===== src/rtl/fifo66_beat_serializer.sv =====
// fifo66_beat_serializer: drains a FWFT FIFO of 66b words, drops bad
// headers, and streams the 64b payload as LSB-first valid/ready beats.
module fifo66_beat_serializer #(
  parameter int IN_WIDTH  = 66,
  parameter int OUT_WIDTH = 16,
  parameter int ERR_CNT_W = 16
) (
  input  logic                 clk,
  input  logic                 reset_n,
  input  logic                 fifo_empty,
  input  logic [IN_WIDTH-1:0]  fifo_dout,
  output logic                 fifo_rd_en,
  output logic                 out_valid,
  input  logic                 out_ready,
  output logic [OUT_WIDTH-1:0] out_data,
  output logic                 out_first,
  output logic                 out_last,
  output logic                 out_ctrl,
  output logic                 hdr_err,
  output logic [ERR_CNT_W-1:0] err_cnt,
  input  logic                 err_clr
);

  localparam int PW    = IN_WIDTH - 2;
  localparam int BEATS = PW / OUT_WIDTH;
  localparam int IDX_W = (BEATS > 1) ? $clog2(BEATS) : 1;
  localparam logic [IDX_W-1:0] LAST_IDX = IDX_W'(BEATS - 1);

  typedef enum logic {
    IDLE,
    SEND
  } state_t;

  state_t               r_state;
  state_t               w_state_nxt;
  logic [PW-1:0]        r_payload;
  logic [PW-1:0]        w_payload_nxt;
  logic [IDX_W-1:0]     r_idx;
  logic [IDX_W-1:0]     w_idx_nxt;
  logic                 r_ctrl;
  logic                 w_ctrl_nxt;
  logic                 r_hdr_err;
  logic [ERR_CNT_W-1:0] r_err_cnt;

  logic [1:0]           w_hdr;
  logic                 w_legal;
  logic                 w_last;
  logic                 w_hs;
  logic                 w_pop;
  logic                 w_drop;

  assign w_hdr   = fifo_dout[IN_WIDTH-1 -: 2];
  assign w_legal = (w_hdr == 2'b01) || (w_hdr == 2'b10);
  assign w_last  = (r_idx == LAST_IDX);
  assign w_hs    = (r_state == SEND) && out_ready;

  // Refill on the cycle the last beat leaves, so words stream gap-free.
  assign w_pop  = reset_n && !fifo_empty &&
                  ((r_state == IDLE) || (w_hs && w_last));
  assign w_drop = w_pop && !w_legal;

  always_comb begin
    w_state_nxt   = r_state;
    w_payload_nxt = r_payload;
    w_idx_nxt     = r_idx;
    w_ctrl_nxt    = r_ctrl;
    unique case (r_state)
      IDLE: ;
      SEND: begin
        if (w_hs) begin
          w_payload_nxt = r_payload >> OUT_WIDTH;
          w_idx_nxt     = r_idx + 1'b1;
          if (w_last) begin
            w_state_nxt = IDLE;
            w_idx_nxt   = '0;
            w_ctrl_nxt  = 1'b0;
          end
        end
      end
      default: ;
    endcase
    if (w_pop && w_legal) begin
      w_state_nxt   = SEND;
      w_payload_nxt = fifo_dout[PW-1:0];
      w_idx_nxt     = '0;
      w_ctrl_nxt    = w_hdr[1];
    end
  end

  always_ff @(posedge clk or negedge reset_n) begin
    if (!reset_n) begin
      r_state   <= IDLE;
      r_payload <= '0;
      r_idx     <= '0;
      r_ctrl    <= 1'b0;
      r_hdr_err <= 1'b0;
    end else begin
      r_state   <= w_state_nxt;
      r_payload <= w_payload_nxt;
      r_idx     <= w_idx_nxt;
      r_ctrl    <= w_ctrl_nxt;
      r_hdr_err <= w_drop;
    end
  end

  // Clear wins over the old value, but a same-cycle error still counts.
  always_ff @(posedge clk or negedge reset_n) begin
    if (!reset_n) begin
      r_err_cnt <= '0;
    end else if (err_clr) begin
      r_err_cnt <= w_drop ? ERR_CNT_W'(1) : '0;
    end else if (w_drop && !(&r_err_cnt)) begin
      r_err_cnt <= r_err_cnt + 1'b1;
    end
  end

  assign fifo_rd_en = w_pop;
  assign out_valid  = (r_state == SEND);
  assign out_data   = r_payload[OUT_WIDTH-1:0];
  assign out_first  = (r_state == SEND) && (r_idx == '0);
  assign out_last   = (r_state == SEND) && w_last;
  assign out_ctrl   = r_ctrl;
  assign hdr_err    = r_hdr_err;
  assign err_cnt    = r_err_cnt;

endmodule

===== config.mk =====
export PLATFORM = asap7
export DESIGN_NAME = fifo66_beat_serializer
export DESIGN_NICKNAME = d
export VERILOG_FILES = /design/src/rtl/fifo66_beat_serializer.sv
export SDC_FILE = /design/constraint.sdc
export NUM_CORES = 1
export LEC_CHECK = 0
export BUFFER_PORTS_ARGS = -buffer_cell BUFx3_ASAP7_75t_R
export CAP_MARGIN = 15
export CORE_AREA = 1.5 1.5 12.3 12.5
export CORNER = BC
export CTS_CLUSTER_SIZE = 14
export DETAILED_ROUTE_END_ITERATION = 8
export DIE_AREA = 0 0 13.8 14
export GPL_TIMING_DRIVEN = 0
export PLACE_DENSITY = 0.86
export SLEW_MARGIN = 20
export SYNTH_ARGS = -nofsm -noshare
export SYNTH_HDL_FRONTEND = slang
export SYNTH_SLANG_ARGS = --single-unit

===== constraint.sdc =====
# times in ps, capacitances in fF
create_clock -name clk -period 637 [get_ports clk]
set_clock_uncertainty 15 [all_clocks]
set_input_delay 31.85 -clock clk [delete_from_list [all_inputs] [get_ports clk]]
set_output_delay 31.85 -clock clk [all_outputs]
set_load 5 [all_outputs]

==> reports/metrics.csv, run 1 <==
metric,value,unit
m2Wirelength,527,um
path_clk_slew,18,ps
gp_congestion,0.549,
slowest_stage,DFFASRHQNx1,
syn_to_final_growth,39.8,%
h-tree-depth,3,
clock_latency,48,ps
required,590,ps
cts_max_path_buffers,2,
worstSetupPathType,flop to output port,
io_buffers,107,
status,"finished, violations left",
finalCriticalPeriod,256,ps
drcViolationCount,0,
setup-violations-final,0,
gr-usage-all-layers,10.4,%
cp_max_fo,9,
synth-seq-cells,85,
cts_tree,built,
wl_m4,194,um
vias,5626,
grt_first_pass_wirelength,2650,um
leakage,47.2,nW
ant_nets,0,
grt_max_degree,53,
synth_top_area_share,47.3,%
synth_warnings,1,
maxSlewViolCount,0,
rsz0062_at_grt,false,
drive_above_1_share,48.2,%
die_w,13.8,um
setup_ws,381,ps
end_kind,output port,
arrival,209,ps
final_common_cell,BUFx2,
cp_num_buf_inv,2,
syn_area,68.1,um^2
yosys-top-cells-area,"DFFASRHQNx1 (47%), AOI211x1 (12%), AO21x1 (6.7%), AND2x2 (6.6%), INVx1 (3.7%)",
post-route-period-util,40.1,%
yosys.area.top_type,DFFASRHQNx1,
gr-total-overflow,0,
final_cell_mix,"BUFx2 (167), BUFx3 (118), DFFASRHQNx1 (85), TIEHIx1 (85), INVx1 (58)",
placed_cell_area,83.7,um^2
die-area,193,um^2
syn_inst,452,
power_density,9750,mW/mm^2
post_drt_wl_per_cell,1.89,um
diodes,0,
clockRootBuffer,BUFx4,
ys_seq_area_share,47.3,%
fin_tns_setup,0,ps
fp.dieH,14,um
hold_viol_final,1,
nets,861,
tightestPinTransition,132,ps
cp_cell_sequence,NOR2x2 -> AO21x1 -> BUFx6f -> AND3x1 -> BUFx3,
ir_worst_vdd,5970,uV
m3WireLength,841,um
drt_iter0_markers,116,
fin_area,95.1,um^2
routed_wl,1650,um
max_stage_delay,61,ps
viasPerCell,6.45,
cap_violations,0,
grt_pass1_vias,5446,
pre_cts_ws,372,ps
ios,109,
coreArea,116,um^2
hold_path_class,input pin to asynchronous set/reset pin,
violations,hold timing,
synth_area_per_cell,0.151,um^2
fin_hold_ws,-0.418,ps
cts_buffers,9,
clock_sinks,85,
max_freq,3910,MHz
worst_setup_path_start_kind,flop,
dp_hpwl,1150,um
ys_types,35,
final_util,82.0,%
crit_family,flip-flops,
rows,40,
relSlewSlack,58.9,%
dr.pass1.iters,4,
start_util,58.6,%
-- synth_stat cells, drive strengths merged --
| library cell | instances |
|---|---|
| AND2 | 51 |
| AND3 | 11 |
| AND4 | 5 |
| AND5 | 2 |
| AO21 | 62 |
| AO31 | 2 |
| AO32 | 1 |
| AOI21 | 2 |
| AOI211 | 48 |
| BUF | 47 |
| DFFASRHQN | 85 |
| INV | 58 |
| NAND2 | 8 |
| NAND3 | 1 |
| NOR2 | 10 |
| NOR3 | 1 |
| OA21 | 1 |
| OA211 | 3 |
| OAI21 | 17 |
| OAI22 | 1 |
| OR2 | 5 |
| OR3 | 22 |
| OR4 | 1 |
| OR5 | 5 |
| TIEHI | 1 |
| XNOR2 | 1 |
| XOR2 | 1 |
-- final timing paths --
path | startpoint | to | cells after the start | slack, ps
max | r_idx[0]$_DFFE_PN0P_ | fifo_rd_en | 5 | 381
min | reset_n | err_cnt[8]$_DFFE_PN0P_ | 4 | -0.4
max reg2reg | r_idx[0]$_DFFE_PN0P_ | r_payload[7]$_DFFE_PN0P_ | 8 | 399
min reg2reg | err_cnt[15]$_DFFE_PN0P_ | err_cnt[15]$_DFFE_PN0P_ | 1 | 28
max in group asynchronous | reset_n | r_payload[1]$_DFFE_PN0P_ | 4 | 552
min in group clk | fifo_dout[57] | r_payload[57]$_DFFE_PN0P_ | 5 | 1
-- worst register-to-register path: stages (launching register included) --
cell	delay [ps]
DFFASRHQNx1	61
NOR2x2	14
AO21x1	18
BUFx6f	16
AND4x1	27
BUFx6f	16
BUFx12f	17
BUFx3	21
AO21x2	19
-- report_power, final --
part           total (mW)  switching (mW)  internal [mW]
sequential          0.344          0.0561          0.288
combinational       0.460           0.217          0.243
clock               0.123          0.0654         0.0577
-- cell families after synthesis --
kind of cell / share of synthesized area [%]
AND/OR/NAND/NOR: 16.7
AO/OA/AOI/OAI: 25.5
other: 0.0643
flip-flops: 47.3
buffers and inverters: 9.88
XOR/XNOR: 0.471
-- repair_timing --
item | 4_1_cts | 5_1_grt
hold endpoints to repair | 106 | 0
setup buffers | 0 | 0
resized for setup | 0 | 0
hold buffers | 135 | 0
-- layout make-up --
type	count	area (um^2)
tap	80	2.33
sequential	85	32.2
timing repair buffer	243	19.5
multi-input combinational	261	29.1
fill	486	20.9
clock inverter	1	0.0729
clock buffer	12	1.46
buffer	47	4.18
inverter	58	2.54
tie	85	3.72
-- layer usage --
metal	global-route usage [%]	part of all wire (%)	vias up
M1	-	-	2101
M2	22.0	32	2981
M3	22.4	51	455
M4	2.98	12	85
M5	3.54	5.3	2
M6	0	0	2
M7	0	0.061	-
-- flip-flops by register name (all words and copies together), names as in the netlist --
signal	count
err_cnt	16
hdr_err	1
out_ctrl	1
out_valid	1
r_idx	2
r_payload	64
-- through the flow --
step	instances	total power [mW]
2_1_floorplan	536	0.694
3_3_place_gp	723	0.777
3_5_place_dp	724	0.786
4_1_cts	872	0.922
5_1_grt	872	0.955
6_report	872	0.928
Note: power is estimated with default switching activity, not from simulation.
==> run 2, diff against run 1 <==
Settings changed: CORE_AREA 1.5 1.5 12.3 12.5 to 1.5 1.5 13.2 13.4, DIE_AREA 0 0 13.8 14 to 0 0 14.7 14.9, PLACE_DENSITY 0.86 to 0.78.
Clock period 637 ps to 220 ps, I/O delays scaled along.
==> run 2 against run 1 <==
Against the previous run: hold slack improved by 2.0 ps; register-to-register slack got worse by 400 ps; critical path depth is 1 higher; power grew to 3.0 times the previous value; first-iteration DRC count grew 47%; clock-buffer cell count is 1 higher; the flow now finishes without violations; sequential power grew to 2.9 times the previous value; global-route usage down 1.0 points; sequential cell count stayed put; setup slack got worse by 380 ps; final area is 13% higher; clock power increased to 2.9 times the previous value.
==> reports/metrics.csv, run 2 (same netlist as run 1, synthesis figures left out) <==
metric,value,unit
max_freq,4560,MHz
top_register,r_payload,
fin_hold_ws,1.62,ps
diodes,0,
cp_max_fo,5,
clock_sinks,85,
drive_above_1_share,57.5,%
ir_worst_vdd,10300,uV
worstSetupPathType,flop to flop,
dp_hpwl,1160,um
cp_num_buf_inv,1,
relSlewSlack,63.2,%
grt_first_pass_wirelength,2680,um
grt_pass1_vias,5516,
final_common_cell,BUFx2,
end_kind,flop,
drt_iter0_markers,171,
hold_viol_final,0,
arrival,241,ps
clock_latency,49,ps
cts_buffers,9,
grt_max_degree,52,
cp_cell_sequence,OR5x1 -> OR4x1 -> BUFx6f -> NAND3x2 -> OR3x2 -> OA211x2,
r2r_slack,0.8,ps
h-tree-depth,3,
cts_tree,built,
worst_setup_path_start_kind,flop,
drcViolationCount,0,
multi_input_area,29.1,um^2
setup-violations-final,0,
status,completed,
m3WireLength,1120,um
wl_m4,230,um
ant_nets,0,
finalCriticalPeriod,219,ps
largest_register_ffs,64,
max_stage_delay,48,ps
viasPerCell,6.30,
start_util,50.3,%
setup_ws,0.770,ps
rows,43,
leakage,56.8,nW
fill_cells,507,
vias,6585,
syn_to_final_growth,58.6,%
clockRootBuffer,BUFx4,
hold_path_class,input pin to flop,
fp.dieH,14.9,um
routed_wl,2070,um
m2Wirelength,604,um
crit_family,simple AND/OR/NAND/NOR gates,
gr-usage-all-layers,9.44,%
maxSlewViolCount,0,
coreArea,135,um^2
path_clk_slew,20,ps
tightestPinTransition,118,ps
regArea,32.2,um^2
final_cell_mix,"BUFx2 (310), BUFx3 (135), DFFASRHQNx1 (85), TIEHIx1 (85), INVx1 (58)",
ios,109,
die-area,219,um^2
required,242,ps
fin_tns_setup,0,ps
pre_cts_ws,-13.3,ps
post-route-period-util,99.7,%
slowest_stage,DFFASRHQNx1,
io_buffers,107,
gr-total-overflow,0,
gp_congestion,0.571,
cap_violations,0,
die_w,14.7,um
post_drt_wl_per_cell,1.98,um
cts_max_path_buffers,2,
nets,1025,
p_total,2.82,mW
power_density,26100,mW/mm^2
dr.pass1.iters,4,
## run 2: cell count changes in the layout (fill, tap and decap cells not counted), moves of 2 or more
| cell | before | now |
|---|---|---|
| BUFx3 | 118 | 135 |
| BUFx6f | 3 | 5 |
| BUFx4f | 0 | 4 |
| BUFx2 | 167 | 310 |
## run 2: per-stage QoR
stage | std cells | instance area, um^2 | util, %
6_report | 1045 | 108 | 79.7
4_1_cts | 919 | 98.7 | 72.9
5_1_grt | 1045 | 108 | 79.7
2_1_floorplan | 536 | 71.7 | -
3_3_place_gp | 729 | 83.6 | 61.7
3_5_place_dp | 730 | 83.9 | 62.0
## run 2: what timing repair did
item,4_1_cts,5_1_grt
gates cloned,2,0
setup buffers,15,7
hold endpoints to repair,128,72
hold buffers,156,120
resized for setup,11,1
setup endpoints to repair,68,67
pin swaps,4,5
## run 2: final timing paths
check                                           from                         to  cells after the start
max in group asynchronous                    reset_n   r_payload[6]$_DFFE_PN0P_                      5
min reg2reg                r_payload[56]$_DFFE_PN0P_  r_payload[56]$_DFFE_PN0P_                      2
max reg2reg                  err_cnt[14]$_DFFE_PN0P_    err_cnt[11]$_DFFE_PN0P_                      6
max                          err_cnt[14]$_DFFE_PN0P_    err_cnt[11]$_DFFE_PN0P_                      6
min                                    fifo_dout[51]  r_payload[51]$_DFFE_PN0P_                      7
min in group asynchronous                    reset_n  r_payload[49]$_DFFE_PN0P_                      6
## run 2: layout make-up
type | instances | share of cell area (%)
Tap cell | 86 | 2.32
Clock inverter | 3 | 0.216
Multi-Input combinational cell | 261 | 27.0
Clock buffer | 13 | 1.27
Buffer | 46 | 3.90
Tie cell | 85 | 3.45
Timing Repair Buffer | 408 | 29.7
Sequential cell | 85 | 29.9
Inverter | 58 | 2.35
## run 2: worst register-to-register path: cells and delay by family (launching register included)
| family | cells | stage delay (ps) |
|---|---|---|
| flip-flops | 1 | 48 |
| AO/OA/AOI/OAI | 1 | 20 |
| buffers and inverters | 1 | 17 |
| AND/OR/NAND/NOR | 4 | 108 |
## run 2: metal layers
layer,track usage [%],share of wire (%),vias to the layer above
M4,2.41,11,96
M6,0,0,0
M3,19.5,54,587
M5,4.02,5.7,0
M1,-,-,2432
M2,20.1,29,3470
M7,0,0,-
## run 2: report_power, final
part           total (mW)  switching, mW  internal (mW)  leakage [nW]
Clock               0.361          0.208          0.153          1.21
Sequential          0.993          0.161          0.833          9.57
Combinational        1.46          0.685          0.778          46.0
==> run 3, diff against run 2 <==
Settings changed: CORE_AREA 1.5 1.5 13.2 13.4 to 1.5 1.5 12.3 12.5, DIE_AREA 0 0 14.7 14.9 to 0 0 13.8 14, PLACE_DENSITY 0.78 to 0.9.
Clock period 220 ps to 266 ps, I/O delays scaled along.
==> run 3 against run 2 <==
Against the previous run: sequential cell count unchanged; via count up 8.0%; non-clock buffer count down 28; power down 7.4%; final cell count down 3.3%; core utilization up 11 points; clock-buffer cell count up 1; setup slack better by 2.5 ps; hold slack better by 0.71 ps; critical path depth up 3; combinational power about the same; sequential share of layout area up 0.66 points; critical endpoint is now r_payload[8]$_DFFE_PN0P_.
==> reports/metrics.csv, run 3 (same netlist as run 1, synthesis figures left out) <==
metric,value,unit
status,completed,
max_stage_delay,64,ps
dr.pass1.iters,4,
gp_congestion,0.552,
fin_tns_setup,0,ps
rsz0062_at_grt,false,
routed_wl,2600,um
worst_setup_path_start_kind,flop,
end_kind,flop,
clock_sinks,85,
h-tree-depth,3,
finalCriticalPeriod,263,ps
fill_cells,290,
hold_path_class,input pin to flop,
clock_latency,49,ps
drive_above_1_share,56.0,%
internal-power,1.61,mW
dp_hpwl,1180,um
numPlacedInstances,725,
worstSetupPathType,flop to flop,
post_drt_wl_per_cell,2.57,um
diodes,0,
grt_pass1_vias,5721,
setup_ws,3.22,ps
crit_family,buffers and inverters,
max_freq,3810,MHz
required,287,ps
seq_power_share,32.3,%
drt_iter0_markers,269,
post-route-period-util,98.8,%
ios,109,
nets,997,
m4_usage,3.66,%
cts_buffers,9,
grt.busiest_layer,M3,
grt_first_pass_wirelength,2950,um
crit_top_cell,BUFx6f,
setup-violations-final,0,
relSlewSlack,65.9,%
cts_max_path_buffers,2,
hold_viol_final,0,
final_cells,1011,
rows,40,
ir_worst_vdd,16700,uV
io_buffers,107,
gr-total-overflow,0,
cp_cell_sequence,NOR2x2 -> AO21x1 -> BUFx6f -> AND4x1 -> BUFx6f -> BUFx12f -> BUFx3 -> AO21x2 -> BUFx2,
grt_max_degree,32,
grtUsagem3,26.4,%
cap_violations,0,
top_register,r_payload,
final_cell_mix,"BUFx2 (303), BUFx3 (118), DFFASRHQNx1 (85), TIEHIx1 (85), INVx1 (58)",
final_common_cell,BUFx2,
clockRootBuffer,BUFx4,
coreArea,116,um^2
start_util,58.6,%
die_w,13.8,um
cts_tree,built,
vias,7115,
cp_max_fo,10,
gr-usage-all-layers,11.8,%
die-area,193,um^2
power_density,24700,mW/mm^2
drcViolationCount,0,
largest_register_ffs,64,
syn_to_final_growth,55.1,%
p_comb_share,54.8,%
p_sw_share,38.3,%
grt_use_m2,23.0,%
p_sw,1.00,mW
leakage,53.9,nW
ant_nets,0,
arrival,284,ps
path_clk_slew,20,ps
viasPerCell,7.04,
pre_cts_ws,4.86,ps
tightestPinTransition,109,ps
cp_num_buf_inv,5,
slowest_stage,DFFASRHQNx1,
fp.dieH,14,um
p_clk_share,12.9,%
maxSlewViolCount,0,
## run 3: path summary, 6_finish.rpt
| path | start | cells past startpoint | slack [ps] | end |
|---|---|---|---|---|
| max in group asynchronous | reset_n | 7 | 181 | r_payload[55]$_DFFE_PN0P_ |
| max reg2reg | r_idx[0]$_DFFE_PN0P_ | 9 | 3 | r_payload[8]$_DFFE_PN0P_ |
| min reg2reg | err_cnt[10]$_DFFE_PN0P_ | 1 | 39 | err_cnt[10]$_DFFE_PN0P_ |
| min | fifo_dout[30] | 5 | 2 | r_payload[30]$_DFFE_PN0P_ |
| max | r_idx[0]$_DFFE_PN0P_ | 9 | 3 | r_payload[8]$_DFFE_PN0P_ |
| min in group asynchronous | reset_n | 6 | 4 | r_payload[1]$_DFFE_PN0P_ |
## run 3: through the flow
step,util [%],area (um^2),total power [mW],hold slack [ps]
final,91.0,106,2.61,2.34
after global routing,91.0,106,2.65,0.731
after CTS,83.4,96.8,2.35,-38.8
after detailed placement,72.4,84.1,1.89,7.87
after global placement,71.9,83.4,1.86,10.3
after floorplan,-,71.7,1.66,-18.6
## run 3: what timing repair did
action	in CTS	in global routing
resized for setup	0	0
setup buffers	0	0
hold buffers	150	120
endpoints found under the setup margin	0	0
endpoints found under the hold margin	133	55
## run 3: layout make-up
cell class                      instances  area [um^2]  share of cell area, %
Sequential cell                        85         32.2                   30.5
Timing Repair Buffer                  379         29.7                   28.1
Multi-Input combinational cell        261         29.1                   27.5
Buffer                                 47         4.18                   3.96
Tie cell                               85         3.72                   3.52
Inverter                               58         2.54                   2.40
Tap cell                               80         2.33                   2.21
Clock buffer                           14         1.65                   1.56
Clock inverter                          2        0.175                  0.166
## run 3: worst register-to-register path, delay by kind of cell (launching register included)
kind / cells / stage delay [ps]
compound gates: 2 / 42
buf+inv: 5 / 85
flops: 1 / 64
simple gates: 2 / 44
## run 3: layer usage
layer	wire (um)	up-vias
M1	-	2376
M2	630	3614
M3	1390	950
M4	374	171
M5	202	2
M6	0	2
M7	4	-
## run 3: power groups by stage
stage	Sequential (mW)	Combinational (mW)	Clock, mW
CTS	0.819	1.22	0.318
global placement	0.827	1.03	0
global route	0.845	1.46	0.342
finish	0.842	1.43	0.336
detailed placement	0.832	1.06	0
floorplan	0.807	0.854	0
